$ cat config.mk
export PLATFORM = asap7
export DESIGN_NAME = mult_div_unit
export DESIGN_NICKNAME = d
export VERILOG_FILES = /design/src/rtl/md_pkg.sv /design/src/rtl/md_step.sv /design/src/rtl/mult_div_unit.sv
export SDC_FILE = /design/constraint.sdc
export NUM_CORES = 1
export LEC_CHECK = 0
export ABC_AREA = 0
export ABC_CLOCK_PERIOD_IN_PS = 690
export BUFFER_PORTS_ARGS = -buffer_cell BUFx4_ASAP7_75t_R
export CAP_MARGIN = 25
export CORE_MARGIN = 1
export CORE_UTILIZATION = 55
export CORNER = TC
export DETAILED_ROUTE_END_ITERATION = 16
export PLACE_DENSITY = 0.71
export RECOVER_POWER = 50
export SLEW_MARGIN = 40
export SYNTH_ARGS = -nofsm -noshare
export SYNTH_HDL_FRONTEND = slang
export SYNTH_SLANG_ARGS = --single-unit
export TNS_END_PERCENT = 1
$ cat constraint.sdc
# times in ps, capacitances in fF
create_clock -name clk -period 690 [get_ports clk]
set_input_delay 34.5 -clock clk [delete_from_list [all_inputs] [get_ports clk]]
set_output_delay 34.5 -clock clk [all_outputs]
set_load 3 [all_outputs]
$ cat src/rtl/md_pkg.sv
// Shared encodings for the multiply/divide unit and the control unit that drives it.
package md_pkg;

    typedef enum logic [1:0] {
        OP_MULT = 2'b00,
        OP_DIV  = 2'b01,
        OP_MTHI = 2'b10,
        OP_MTLO = 2'b11
    } op_e;

    typedef enum logic [1:0] {
        ST_IDLE   = 2'b00,
        ST_RUN    = 2'b01,
        ST_FINISH = 2'b10
    } state_e;

    // R-type funct codes the control unit decodes into HI/LO operations
    localparam logic [5:0] FUNCT_MFHI = 6'h10;
    localparam logic [5:0] FUNCT_MTHI = 6'h11;
    localparam logic [5:0] FUNCT_MFLO = 6'h12;
    localparam logic [5:0] FUNCT_MTLO = 6'h13;
    localparam logic [5:0] FUNCT_MULT = 6'h18;
    localparam logic [5:0] FUNCT_DIV  = 6'h1A;

endpackage

$ cat src/rtl/md_step.sv
// One iteration of the iterative engine over a 2*WIDTH+1 working register.
// MULT layout: {A, Q, q_-1}; DIV layout: {remainder, quotient, spare}.
module md_step
    import md_pkg::*;
#(
    parameter int WIDTH = 32
) (
    input  logic               is_div,
    input  logic [WIDTH-1:0]   operand,
    input  logic [2*WIDTH:0]   work_in,
    output logic [2*WIDTH:0]   work_out
);

    logic [WIDTH-1:0] upper;
    logic [WIDTH-1:0] lower;
    logic [WIDTH:0]   booth_sum;
    logic [WIDTH:0]   shifted;
    logic [WIDTH:0]   trial;

    // Booth add/sub with arithmetic shift, or restoring shift/subtract
    always_comb begin
        upper     = work_in[2*WIDTH:WIDTH+1];
        lower     = work_in[WIDTH:1];
        booth_sum = {upper[WIDTH-1], upper};
        shifted   = {upper, lower[WIDTH-1]};
        trial     = shifted - {1'b0, operand};
        work_out  = work_in;
        if (is_div) begin
            if (!trial[WIDTH]) begin
                work_out = {trial[WIDTH-1:0], lower[WIDTH-2:0], 1'b1, 1'b0};
            end else begin
                work_out = {shifted[WIDTH-1:0], lower[WIDTH-2:0], 1'b0, 1'b0};
            end
        end else begin
            // Sum is kept one bit wider so a most-negative multiplicand cannot
            // overflow; the shift then drops that extra bit back out.
            case (work_in[1:0])
                2'b01:   booth_sum = booth_sum + {operand[WIDTH-1], operand};
                2'b10:   booth_sum = booth_sum - {operand[WIDTH-1], operand};
                default: ;
            endcase
            work_out = {booth_sum, lower};
        end
    end

endmodule

$ cat src/rtl/mult_div_unit.sv
// Iterative signed multiply/divide sequencer owning the HI and LO registers.
module mult_div_unit
    import md_pkg::*;
#(
    parameter int WIDTH = 32,
    parameter int CNT_W = 6
) (
    input  logic             clk,
    input  logic             reset,
    input  logic             start,
    input  logic [1:0]       op,
    input  logic [WIDTH-1:0] a_in,
    input  logic [WIDTH-1:0] b_in,
    output logic             busy,
    output logic             done,
    output logic             div_zero,
    output logic [WIDTH-1:0] hi_out,
    output logic [WIDTH-1:0] lo_out
);

    state_e           state;
    state_e           state_nxt;
    op_e              op_in;
    op_e              op_q;
    logic [CNT_W-1:0] cnt;
    logic [WIDTH-1:0] opnd_q;
    logic [2*WIDTH:0] work_q;
    logic [2*WIDTH:0] step_out;
    logic             neg_quot_q;
    logic             neg_rem_q;
    logic             done_nxt;
    logic             dz_nxt;
    logic             load;
    logic             wr_hi;
    logic             wr_lo;
    logic             finish;
    logic [WIDTH-1:0] quot;
    logic [WIDTH-1:0] rem;

    function automatic logic [WIDTH-1:0] mag(input logic [WIDTH-1:0] v);
        return v[WIDTH-1] ? -v : v;
    endfunction

    assign op_in = op_e'(op);
    assign busy  = (state != ST_IDLE);
    assign rem   = work_q[2*WIDTH:WIDTH+1];
    assign quot  = work_q[WIDTH:1];

    md_step #(.WIDTH(WIDTH)) u_step (
        .is_div   (op_q == OP_DIV),
        .operand  (opnd_q),
        .work_in  (work_q),
        .work_out (step_out)
    );

    // State register
    always_ff @(posedge clk) begin
        if (reset) state <= ST_IDLE;
        else       state <= state_nxt;
    end

    // Next-state and per-cycle control decode
    always_comb begin
        state_nxt = state;
        done_nxt  = 1'b0;
        dz_nxt    = 1'b0;
        load      = 1'b0;
        wr_hi     = 1'b0;
        wr_lo     = 1'b0;
        finish    = 1'b0;
        case (state)
            ST_IDLE: begin
                if (start) begin
                    case (op_in)
                        OP_MTHI: begin
                            wr_hi    = 1'b1;
                            done_nxt = 1'b1;
                        end
                        OP_MTLO: begin
                            wr_lo    = 1'b1;
                            done_nxt = 1'b1;
                        end
                        OP_DIV: begin
                            if (b_in == '0) begin
                                dz_nxt   = 1'b1;
                                done_nxt = 1'b1;
                            end else begin
                                load      = 1'b1;
                                state_nxt = ST_RUN;
                            end
                        end
                        default: begin
                            load      = 1'b1;
                            state_nxt = ST_RUN;
                        end
                    endcase
                end
            end
            ST_RUN: begin
                if (cnt == CNT_W'(WIDTH - 1)) state_nxt = ST_FINISH;
            end
            ST_FINISH: begin
                finish    = 1'b1;
                done_nxt  = 1'b1;
                state_nxt = ST_IDLE;
            end
            default: state_nxt = ST_IDLE;
        endcase
    end

    // Datapath: operand latch, iteration, result write-back and pulses
    always_ff @(posedge clk) begin
        if (reset) begin
            cnt        <= '0;
            hi_out     <= '0;
            lo_out     <= '0;
            done       <= 1'b0;
            div_zero   <= 1'b0;
            op_q       <= OP_MULT;
            opnd_q     <= '0;
            work_q     <= '0;
            neg_quot_q <= 1'b0;
            neg_rem_q  <= 1'b0;
        end else begin
            done     <= done_nxt;
            div_zero <= dz_nxt;
            if (wr_hi) hi_out <= a_in;
            if (wr_lo) lo_out <= a_in;
            if (load) begin
                op_q       <= op_in;
                cnt        <= '0;
                neg_quot_q <= a_in[WIDTH-1] ^ b_in[WIDTH-1];
                neg_rem_q  <= a_in[WIDTH-1];
                if (op_in == OP_DIV) begin
                    opnd_q <= mag(b_in);
                    work_q <= {{WIDTH{1'b0}}, mag(a_in), 1'b0};
                end else begin
                    opnd_q <= a_in;
                    work_q <= {{WIDTH{1'b0}}, b_in, 1'b0};
                end
            end
            if (state == ST_RUN) begin
                work_q <= step_out;
                cnt    <= cnt + 1'b1;
            end
            if (finish) begin
                if (op_q == OP_DIV) begin
                    lo_out <= neg_quot_q ? -quot : quot;
                    hi_out <= neg_rem_q  ? -rem  : rem;
                end else begin
                    hi_out <= rem;
                    lo_out <= quot;
                end
            end
        end
    end

endmodule

======== After elaboration in Yosys (flattened, before gate mapping) ========
Cells that the tools add are included.
storage, ports and cells
  register bits ........................... 175
  output and inout bits ................... 67
  logic and storage cells ................. 87
cells by class
  add/sub/neg operators ................... 8
  equality and inequality tests ........... 14
  mux-type cells .......................... 39
  bitwise logic cells ..................... 4
  reduce and logical (&&, ||, !) cells .... 10
operator list
  cell                 count
  $mux 32              11
  $mux 65              4
  $neg 32->32          4
  $pmux 33 s2          1
  $add 32x32->33       1
  $mux 33              1
  $sub 32x32->33       1
  $sub 33x32->33       1
  $logic_not 32->1     1
  $mux 1               12
  $mux 6               2
  $eq 2x1->1 const B   4
  $eq 2x2->1 const B   4
  $pmux 2 s2           2
  $reduce_bool 2->1    4
  $add 6x1->6 const B  1
  $eq 6x5->1 const B   1
  $mux 2               3
  $ne 2x2->1 const B   3
  $pmux 1 s2           3
  $ne 4x1->1 const B   1
  $reduce_and 4->1     1
  $reduce_or 4->1      1
  $ne 3x3->1 const B   1
  other kinds (5)      7

======== Logic depth before layout (Yosys ltp) ========
Gate-level depths: netlist of run 1.
  word-level depth ........................ 7
  gate-level depth with buffers ........... 17
  depth with buffers taken out ............ 16

======== By module ========
From an unflattened synthesis of run 1, not the netlist that was laid out.
unflattened totals
  cell total of the unflattened synthesis .. 2,566
  area, all modules ....................... 293.116 um2
by module, submodules not included
  module         times used  cells an instance  area each (um2)  seq. area each (um2)
  mult_div_unit  1           1,484              174.800          51.030
  md_step        1           1,082              118.317          0.000

======== Worst setup path after synthesis of run 1 ========
OpenSTA, ideal clock, no wires.
  path kind ............................... reg2reg
  start point ............................. register work_q[1]
  end point ............................... register work_q[58]
  arrival time ............................ 556.5 ps
  required time ........................... 683.6 ps
  slack ................................... 127.1 ps
  stages on the path, launching flop included .. 18
  path buffers ............................ 2
  cell sequence ........................... DFFHQNx1 > INVx1 > BUFx2 > BUFx2 > AO21x1 > XNOR2x2 > FAx1 > INVx1 > MAJx2 > MAJx2 > AO21x1 > AOI211x1 > OA21x2 > OA21x2 > XNOR2x2 > OR4x1 > OA21x2 > AO32x1
between the ends
  cells in the longest elaborated chain, start to end .. 4
  elaborated cells on any way between the ends .. 5
  those cells by class .................... 2 x eq/ne; 3 x mux
RTL lines
  element                                          RTL line              source
  start, declared                                  mult_div_unit.sv:27   logic [2*WIDTH:0] work_q;
  start signal, assigned                           mult_div_unit.sv:136  work_q <= {{WIDTH{1'b0}}, mag(a_in), 1'b0};
  start signal, assigned                           mult_div_unit.sv:139  work_q <= {{WIDTH{1'b0}}, b_in, 1'b0};
  start signal, assigned                           mult_div_unit.sv:143  work_q <= step_out;
  $eq 2x2->1 / $eq 2x1->1 (equally long branches)  md_step.sv:37         case (work_in[1:0])
  $pmux 33 s2 *                                    md_step.sv:37
  $mux 65 *                                        md_step.sv:28         if (is_div) begin
  $mux 65 *                                        mult_div_unit.sv:142  if (state == ST_RUN) begin
Mark *: on every way between the ends. The rest lies on a longest branch, timed or not.
A chain may end at the register's enable or synchronous reset.

======== Final worst setup path of run 1 ========
  start point ............................. register opnd_q[0]
  end point ............................... register work_q[1]
between the ends
  cells in the longest elaborated chain, start to end .. 4
RTL lines
  element                 RTL line              source
  start, declared         mult_div_unit.sv:26   logic [WIDTH-1:0] opnd_q;
  start signal, assigned  mult_div_unit.sv:135  opnd_q <= mag(b_in);
  start signal, assigned  mult_div_unit.sv:138  opnd_q <= a_in;
  $sub 33x32->33          md_step.sv:26         trial = shifted - {1'b0, operand};
  $mux 65                 md_step.sv:29         if (!trial[WIDTH]) begin
  $mux 65                 md_step.sv:28
  $mux 65                 mult_div_unit.sv:142
No other way between the ends.

==> results.yml, run 1 <==
yosys:
  async_flop_share: 0
  yosysMostFrequentCell: "XNOR2x2"
  syn-instance-count: 2273
  synth_ff_type: "DFFHQNx1"
  ys_top_cells_by_area: "DFFHQNx1, XNOR2x2, AND2x2"
  synthDistinctLibCells: 44
  yosys_warnings: 1
  avgSynthCellArea_um2: 0.1193
  ys_seq_area_frac: 0.1882
  synth_area_leader_cell: "DFFHQNx1"
  synthesis.nets: 2344
  ys_seq_elements: 175
  synth_top_area_frac: 0.1882
  synth_commonest_cells: "XNOR2x2, AND2x2, BUFx2"
  netlist_area_um2: 271.2
detailed_routing:
  ant_nets: 0
  drt-m2-wl_um: 2480
  route.vias.total: 21570
  m4WireLength_um: 709
  firstDrtPassIters: 5
  via_per_inst: 8.729
  wl_m3_um: 3485
  detail_route.wl_per_cell_um: 2.752
  wl_um: 6799
  drc: 0
  dr.first_iter.drc_count: 579
global_route:
  grt_busiest_layer: "M2"
  grt_first_pass_wirelength_um: 10260
  overflow: 0
  grt_max_degree: 80
  m3_usage: 0.2901
  use_m2: 0.3168
  grt.total_usage: 0.1368
  grt_pass1_vias: 18810
  grt_use_m4: 0.03508
timing:
  finalHoldViolations: 0
  post-route-min-period_ps: 616.1
  fmax_ghz: 1.623
  setup_ws_ps: 73.85
  rsz0062_at_grt: "false"
  slew_headroom: 0.2142
  finalClockSkew_ps: 7.506
  tns_ps: 0
  worst-slew-pin-transition_ps: 251.5
  maxSlewViolCount: 0
  fin_crit_sh: 0.8930
  setup_viol: 0
worst_hold_path:
  hp-class: "in -> reg"
  worstHoldStart: "op[0]"
  hold-path-endpoint: "op_q[0]$_SDFFE_PP0P_"
  hold_depth: 2
worst_setup_path:
  crit_path_start_kind: "flop"
  r2r_slack_ps: 74
  cp_max_fo: 21
  critPathMaxStageDelay_ps: 56
  crit_type: "reg -> reg"
  cp_data_required_time_ps: 756
  end_kind: "flop"
  rr_startpoint: "opnd_q[0]$_SDFFE_PP0P_"
  crit_chain: "INVx1 > AND2x2 > FAx1 > AND2x2 > AO221x1 > AO32x1 > AO32x1 > AOI21x1 > OA21x2 > AO21x1 > XNOR2x2 > BUFx3 > NAND2x1 > OA211x2 > OR4x1 > NAND2x1"
  reg2reg_depth: 16
  r2r-end: "work_q[1]$_SDFFE_PP0P_"
  arrival_ps: 682
  cp_slowest_cell: "XNOR2x2"
place:
  dpl-instance-area_um2: 280.9
  dpl.cell_count: 2433
  dp_hpwl_um: 5137
  routabilityCongestion: 0.5861
  dp_slack_ps: 80.76
  portBuffers: 135
clocking:
  cts_setup_buffers: 0
  clockRootBuffer: "BUFx8"
  path_clk_slew_ps: 14
  tritoncts: "done"
  h-tree-depth: 4
  cts_made_buffers: 17
  clk_latency_ps: 82
  cts_buffer_depth: 2
  clock-sinks: 175
  cts_resized: 0
pwr:
  irDropWorstVdd_uv: 2413
  p_per_area_nw_per_um2: 4129
  power_leakage_uw: 0.2826
floorplan:
  start_util: 0.5600
  core_area_um2: 484.2
  die_h_um: 24.20
  rows: 81
  dieArea_um2: 585.8
  ios: 136
  fp.dieW_um: 24.20
finish:
  final_cells: 2471
  syn2layout_area_growth_pct: 6.909
  final_area_um2: 289.9
  layout.nets: 2367
  fin_util: 0.5987
  n_antenna_cell: 0
  layout-drive-gt1-share: 0.4426
status:
  status: "complete, no violations"
run:
  cap_violations: 0
## power by group
part	switching, uW	total [uW]	internal (uW)
Clock	147	377	230
Sequential	28.5	353	324
Combinational	224	467	243
## worst max-delay path, delay by kind of cell (launching register included)
kind	cells	cell delay (ps)
simple gates	5	135
buf+inv	2	76
compound gates	7	236
xor+xnor	1	56
flops	1	56
fa+ha+maj	1	28
## routing by layer
metal	vias up	part of all wire
M2	12030	0.36
M4	107	0.10
M5	0	0.018
M1	8031	-
M3	1405	0.51
M7	-	0
M6	0	0
## registers in the layout, summed over array words and instances, names as in the netlist
register    flops
cnt             6
div_zero        1
done            1
hi_out         32
lo_out         32
neg_quot_q      1
neg_rem_q       1
op_q            2
opnd_q         32
state           2
work_q         65
## layout make-up
cell class                 count  area, um2
timing repair buffer         190      19.54
fill                        2552      194.3
clock inverter                 9      1.166
tap                          162      4.724
sequential                   175      51.03
multi-input combinational   1732      198.4
clock buffer                  23      7.144
inverter                     180      7.873
## repair_timing
action,4_1_cts,5_1_grt
hold buffers,2,0
setup endpoints to repair,0,0
hold endpoints to repair,4,0
## cell usage in the layout (no fill, tap or decap), types with 8 or more instances in the layout
master,instances
AO22x1,9
OR3x1,80
BUFx3,36
BUFx4,136
OA222x2,24
OA31x2,8
OR2x2,34
AND3x1,80
OAI21x1,33
BUFx16f,18
AND5x1,12
AO32x1,39
DFFHQNx1,175
INVx1,180
XOR2x2,38
NAND3x1,11
NOR2x1,147
AOI211x1,43
MAJx2,32
BUFx2,8
AO221x1,72
OR5x1,12
XNOR2x2,252
OA21x2,92
NAND2x1,135
OR4x1,16
AND2x2,192
AND4x1,34
OA211x2,112
AO21x1,164
AOI21x1,29
## metrics by stage
stage          power (uW)  hold slack, ps
3_5_place_dp        823.1           64.26
3_3_place_gp        818.1           63.68
2_1_floorplan       759.0           49.80
5_1_grt              1225           3.012
4_1_cts              1192           4.027
6_report             1197           7.454
## worst max-delay path by stage
| stage | from | endpoint | slack [ps] | depth (start not counted) |
|---|---|---|---|---|
| finish | opnd_q[0]$_SDFFE_PP0P_ | work_q[1]$_SDFFE_PP0P_ | 74 | 16 |
| floorplan | work_q[1]$_SDFFE_PP0P_ | work_q[58]$_SDFFE_PP0P_ | 127 | 17 |
| detailed placement | b_in[3] | work_q[18]$_SDFFE_PP0P_ | 81 | 13 |
| CTS | opnd_q[0]$_SDFFE_PP0P_ | work_q[1]$_SDFFE_PP0P_ | 83 | 16 |
| global route | opnd_q[0]$_SDFFE_PP0P_ | work_q[1]$_SDFFE_PP0P_ | 55 | 16 |
| global placement | b_in[3] | work_q[18]$_SDFFE_PP0P_ | 89 | 13 |
## cell families after synthesis
family                   count (synthesis)  share of synthesized area
XOR/XNOR                               292                     0.1728
flip-flops                             175                     0.1882
AND/OR/NAND/NOR                        756                     0.2536
AO/OA/AOI/OAI                          650                     0.2890
adder cells (fa/ha/maj)                 34                    0.01699
buffers and inverters                  366                    0.07942
Note: power is estimated with default switching activity, not from simulation.
==> run 2: changes to the inputs <==
--- a/config.mk
+++ b/config.mk
@@ -13,7 +13,7 @@
 export CORE_UTILIZATION = 55
 export CORNER = TC
 export DETAILED_ROUTE_END_ITERATION = 16
-export PLACE_DENSITY = 0.71
+export PLACE_DENSITY = 0.75
 export RECOVER_POWER = 50
 export SLEW_MARGIN = 40
 export SYNTH_ARGS = -nofsm -noshare
==> run 2 against run 1 <==
Against the previous run: core utilization barely moved; non-clock buffer count unchanged; power is 2.0% lower; final cell count is the same; design area about the same; clock power down 6.6%; critical path depth fell by 1; sequential share of layout area barely moved; flip-flop and latch count unchanged; wire length increased by 0.81%; register-to-register slack better by 14 ps; critical path type unchanged; largest power group unchanged; highest routed layer unchanged.
==> results.yml, run 2 (synthesized netlist as in run 1, its figures left out) <==
worst_hold_path:
  hold-path-endpoint: "op_q[0]$_SDFFE_PP0P_"
  hold_depth: 2
  worstHoldStart: "op[0]"
  hp-class: "in -> reg"
place:
  dpl-instance-area_um2: 281.1
  dp_hpwl_um: 5123
  routabilityCongestion: 0.5914
  dpl.cell_count: 2431
  portBuffers: 135
pwr:
  power_leakage_uw: 0.2823
  p_per_area_nw_per_um2: 4050
  power_uw: 1174
  irDropWorstVdd_uv: 2406
run:
  cap_violations: 0
timing:
  finalHoldViolations: 0
  rsz0062_at_grt: "false"
  worst-slew-pin-transition_ps: 255.1
  fmax_ghz: 1.661
  tns_ps: 0
  slew_headroom: 0.2029
  post-route-min-period_ps: 602.0
  fin_crit_sh: 0.8725
  finalClockSkew_ps: 6.790
  setup_viol: 0
  maxSlewViolCount: 0
  hold_ws_ps: 9.475
clocking:
  cts_setup_buffers: 0
  hold_buffers: 2
  tritoncts: "done"
  clockRootBuffer: "BUFx8"
  h-tree-depth: 4
  clock-sinks: 175
  cts_resized: 0
  path_clk_slew_ps: 15
  clk_latency_ps: 81
  cts_made_buffers: 17
  cts_buffer_depth: 2
worst_setup_path:
  r2r_slack_ps: 88
  cp_data_required_time_ps: 754
  rr_startpoint: "opnd_q[1]$_SDFFE_PP0P_"
  crit_path_start_kind: "flop"
  r2r-end: "work_q[46]$_SDFFE_PP0P_"
  worst_path_dominant_cell_family: "compound AO/OA/AOI/OAI gates"
  critPathMaxStageDelay_ps: 68
  crit_chain: "INVx1 > FAx1 > AND2x2 > AO221x1 > AO32x1 > AO32x1 > AOI21x1 > OA21x2 > AO21x1 > XNOR2x2 > BUFx3 > AND2x2 > XNOR2x2 > AO32x1 > OA21x2"
  reg2reg_depth: 15
  critPathBufInv: 2
  end_kind: "flop"
  crit_type: "reg -> reg"
  arrival_ps: 666
  crit_path_frequent_cell: "AO32x1"
  cp_slowest_cell: "DFFHQNx1"
  cp_max_fo: 19
status:
  status: "complete, no violations"
finish:
  final_cells: 2471
  n_antenna_cell: 0
  syn2layout_area_growth_pct: 6.888
  largest_reg_flops: 65
  fillers: 2419
  final_area_um2: 289.8
  most-common-layout-cells: "XNOR2x2, AND2x2, INVx1"
  final_common_cell: "XNOR2x2"
  layout-drive-gt1-share: 0.4426
  top_register: "work_q"
  layout.nets: 2367
detailed_routing:
  wl_m3_um: 3467
  drt-m2-wl_um: 2429
  route.vias.total: 21550
  dr.first_iter.drc_count: 652
  firstDrtPassIters: 4
  via_per_inst: 8.720
  drc: 0
  detail_route.wl_per_cell_um: 2.774
  m4WireLength_um: 795
  ant_nets: 0
  wl_um: 6854
floorplan:
  start_util: 0.5600
  die_h_um: 24.20
  ios: 136
  core_area_um2: 484.2
  dieArea_um2: 585.8
  fp.dieW_um: 24.20
  rows: 81
global_route:
  grt_max_degree: 47
  grt_pass1_vias: 18900
  grt.total_usage: 0.1370
  grt_first_pass_wirelength_um: 10330
  overflow: 0
-- run 2: changes by cell type in the layout (fill, tap and decap cells not counted) --
cell          delta
INVx5            +3
BUFx4            -1
BUFx12f          +2
BUFx3            -1
BUFx16f          +1
BUFx2            +1
CKINVDCx5p33     +1
INVx6            -3
BUFx24           -2
BUFx6f           -1
INVx3            +1
BUFx4f           -1
-- run 2: area by class of cell --
type | instances | area [um2] | share of cell area
repair buffers | 190 | 19.92 | 0.06872
multi-input cells | 1732 | 198.4 | 0.6846
clock buffers | 21 | 6.357 | 0.02193
inverters | 180 | 7.873 | 0.02716
flip-flops and latches | 175 | 51.03 | 0.1761
well taps | 162 | 4.724 | 0.01630
clock inverters | 11 | 1.516 | 0.005232
-- run 2: power by group --
part	total, uW	internal, uW	switching [uW]
Clock	352	206	146
Sequential	353	324	28.4
Combinational	470	243	226
Total	1170	773	400
-- run 2: stage by stage --
stage | util | setup WS, ps
2_1_floorplan | - | 127.1
3_3_place_gp | 0.5774 | 77.63
3_5_place_dp | 0.5805 | 74.18
4_1_cts | 0.5971 | 97.14
5_1_grt | 0.5986 | 72.74
6_report | 0.5986 | 88.00
-- run 2: worst max-delay path by stage --
| stage | from | end | slack, ps | depth (start not counted) |
|---|---|---|---|---|
| 6_report | opnd_q[1]$_SDFFE_PP0P_ | work_q[46]$_SDFFE_PP0P_ | 88 | 15 |
| 5_1_grt | opnd_q[1]$_SDFFE_PP0P_ | work_q[1]$_SDFFE_PP0P_ | 73 | 15 |
| 4_1_cts | opnd_q[1]$_SDFFE_PP0P_ | work_q[46]$_SDFFE_PP0P_ | 97 | 15 |
| 3_5_place_dp | b_in[4] | opnd_q[18]$_SDFFE_PP0P_ | 74 | 14 |
| 3_3_place_gp | b_in[3] | opnd_q[18]$_SDFFE_PP0P_ | 78 | 14 |
| 2_1_floorplan | work_q[1]$_SDFFE_PP0P_ | work_q[58]$_SDFFE_PP0P_ | 127 | 17 |
-- run 2: routing by layer --
metal | global-route usage | part of all wire
M3 | 0.2916 | 0.51
M6 | 0 | 0
M5 | 0.02418 | 0.024
M2 | 0.3149 | 0.35
M4 | 0.03105 | 0.12
M7 | 0 | 0
==> run 3: changes to the inputs <==
--- a/config.mk
+++ b/config.mk
@@ -10,10 +10,9 @@
 export BUFFER_PORTS_ARGS = -buffer_cell BUFx4_ASAP7_75t_R
 export CAP_MARGIN = 25
 export CORE_MARGIN = 1
-export CORE_UTILIZATION = 55
+export CORE_UTILIZATION = 30
 export CORNER = TC
 export DETAILED_ROUTE_END_ITERATION = 16
-export PLACE_DENSITY = 0.75
 export RECOVER_POWER = 50
 export SLEW_MARGIN = 40
 export SYNTH_ARGS = -nofsm -noshare
==> run 3 against run 2 <==
Against the previous run: design area increased by 0.61%; worst setup slack got worse by 33 ps; worst hold slack got worse by 0.93 ps; maximum frequency decreased by 5.2%; critical endpoint is now work_q[41]$_SDFFE_PP0P_; highest routed layer unchanged.
==> results.yml, run 3 (synthesized netlist as in run 1, its figures left out) <==
status:
  status: "complete, no violations"
clocking:
  path_clk_slew_ps: 14
  hold_buffers: 3
  cts_setup_buffers: 0
  h-tree-depth: 4
  cts_buffer_depth: 2
  clock-sinks: 175
  clockRootBuffer: "BUFx8"
  clk_latency_ps: 83
  tritoncts: "done"
  cts_made_buffers: 17
  cts_resized: 0
worst_setup_path:
  cp_max_fo: 35
  rr_startpoint: "opnd_q[1]$_SDFFE_PP0P_"
  crit_path_start_kind: "flop"
  r2r-end: "work_q[41]$_SDFFE_PP0P_"
  arrival_ps: 702
  reg2reg_depth: 15
  crit_type: "reg -> reg"
  cp_data_required_time_ps: 757
  end_kind: "flop"
  r2r_slack_ps: 55
pwr:
  irDropWorstVdd_uv: 2081
  p_per_area_nw_per_um2: 4033
  power_leakage_uw: 0.2795
floorplan:
  start_util: 0.3013
  fp.dieW_um: 32.06
  dieArea_um2: 1028
  rows: 111
  die_h_um: 32.06
  ios: 136
  core_area_um2: 899.8
timing:
  rsz0062_at_grt: "false"
  finalHoldViolations: 0
  slew_headroom: 0.2194
  fin_crit_sh: 0.9208
  finalClockSkew_ps: 7.435
  tns_ps: 0
  worst-slew-pin-transition_ps: 249.8
  fmax_ghz: 1.574
  maxSlewViolCount: 0
  setup_viol: 0
  setup_ws_ps: 54.65
  post-route-min-period_ps: 635.3
place:
  dp_slack_ps: 63.64
  dp_hpwl_um: 5728
  routabilityCongestion: 0.5943
  dpl.cell_count: 2542
  portBuffers: 135
global_route:
  use_m2: 0.1951
  grt_max_degree: 88
  overflow: 0
  grt_use_m4: 0.02018
  grt_pass1_vias: 19370
  grt.total_usage: 0.08497
  m3_usage: 0.1808
  grt_busiest_layer: "M2"
  grt_first_pass_wirelength_um: 11120
detailed_routing:
  ant_nets: 0
  via_per_inst: 8.537
  drc: 0
  dr.first_iter.drc_count: 619
  route.vias.total: 22040
  wl_um: 7583
  detail_route.wl_per_cell_um: 2.938
  firstDrtPassIters: 5
worst_hold_path:
  hold-path-endpoint: "op_q[0]$_SDFFE_PP0P_"
  hp-class: "in -> reg"
  hold_depth: 2
  worstHoldStart: "op[0]"
finish:
  most-common-layout-cells: "XNOR2x2, AND2x2, INVx1"
  layout-drive-gt1-share: 0.4416
  n_antenna_cell: 0
  fin_util: 0.3241
  top_register: "work_q"
  largest_reg_flops: 65
  layout.nets: 2361
  final_common_cell: "XNOR2x2"
  final_cells: 2581
  syn2layout_area_growth_pct: 7.538
run:
  cap_violations: 0
[run 3: cell types whose count changed in the layout (fill, tap and decap cells not counted)]
cell,previous run,this run
AND5x1,12,11
BUFx10,3,5
BUFx2,9,11
BUFx16f,19,16
AND5x2,0,1
INVx5,6,5
BUFx4f,1,3
CKINVDCx5p33,2,0
BUFx3,35,31
BUFx12f,2,0
[run 3: worst max-delay path: stages (launching register included)]
cell and delay [ps]:
DFFHQNx1 85, INVx1 44, FAx1 35, AND2x2 30
AO221x1 32, AO32x1 35, AO32x1 44, AOI21x1 24
OA21x2 34, AO21x1 22, XNOR2x2 74, INVx1 56
NOR2x1 24, XNOR2x2 32, OA222x2 34, NOR2x1 11
[run 3: where the power goes]
group	internal, uW	total (uW)	switching (uW)	leakage (uW)
Combinational	242	469	227	0.229
Sequential	324	354	30.1	0.0389
Clock	211	353	142	0.0114
Total	777	1180	399	0.279
[run 3: metal layers]
| layer | share of wire | wire length [um] |
|---|---|---|
| M5 | 0.023 | 172 |
| M6 | 0 | 0 |
| M3 | 0.51 | 3853 |
| M2 | 0.38 | 2866 |
| M7 | 0 | 0 |
| M4 | 0.091 | 690 |
[run 3: cell type report]
class / instances / area, um2
fillers: 4098 / 608.2
repair buffers: 184 / 18.52
well taps: 278 / 8.106
clock inverters: 8 / 0.7727
multi-input cells: 1732 / 198.6
clock buffers: 24 / 6.707
flip-flops and latches: 175 / 51.03
inverters: 180 / 7.873
[run 3: how the worst max path moves through the flow]
stage / endpoint / startpoint / slack (ps)
after global placement: opnd_q[18]$_SDFFE_PP0P_ / b_in[3] / 69
final: work_q[41]$_SDFFE_PP0P_ / opnd_q[1]$_SDFFE_PP0P_ / 55
after global routing: work_q[41]$_SDFFE_PP0P_ / opnd_q[1]$_SDFFE_PP0P_ / 35
after detailed placement: work_q[41]$_SDFFE_PP0P_ / opnd_q[1]$_SDFFE_PP0P_ / 64
after CTS: work_q[41]$_SDFFE_PP0P_ / opnd_q[1]$_SDFFE_PP0P_ / 55
after floorplan: work_q[58]$_SDFFE_PP0P_ / work_q[1]$_SDFFE_PP0P_ / 127
[run 3: through the flow]
stage	power, uW	instance area, um2	hold slack, ps
after global placement	822.5	282.7	64.79
after CTS	1174	291.7	0.2456
after global routing	1203	291.6	4.872
after detailed placement	828.0	284.0	64.98
after floorplan	759.0	271.2	49.80
final	1176	291.6	8.544
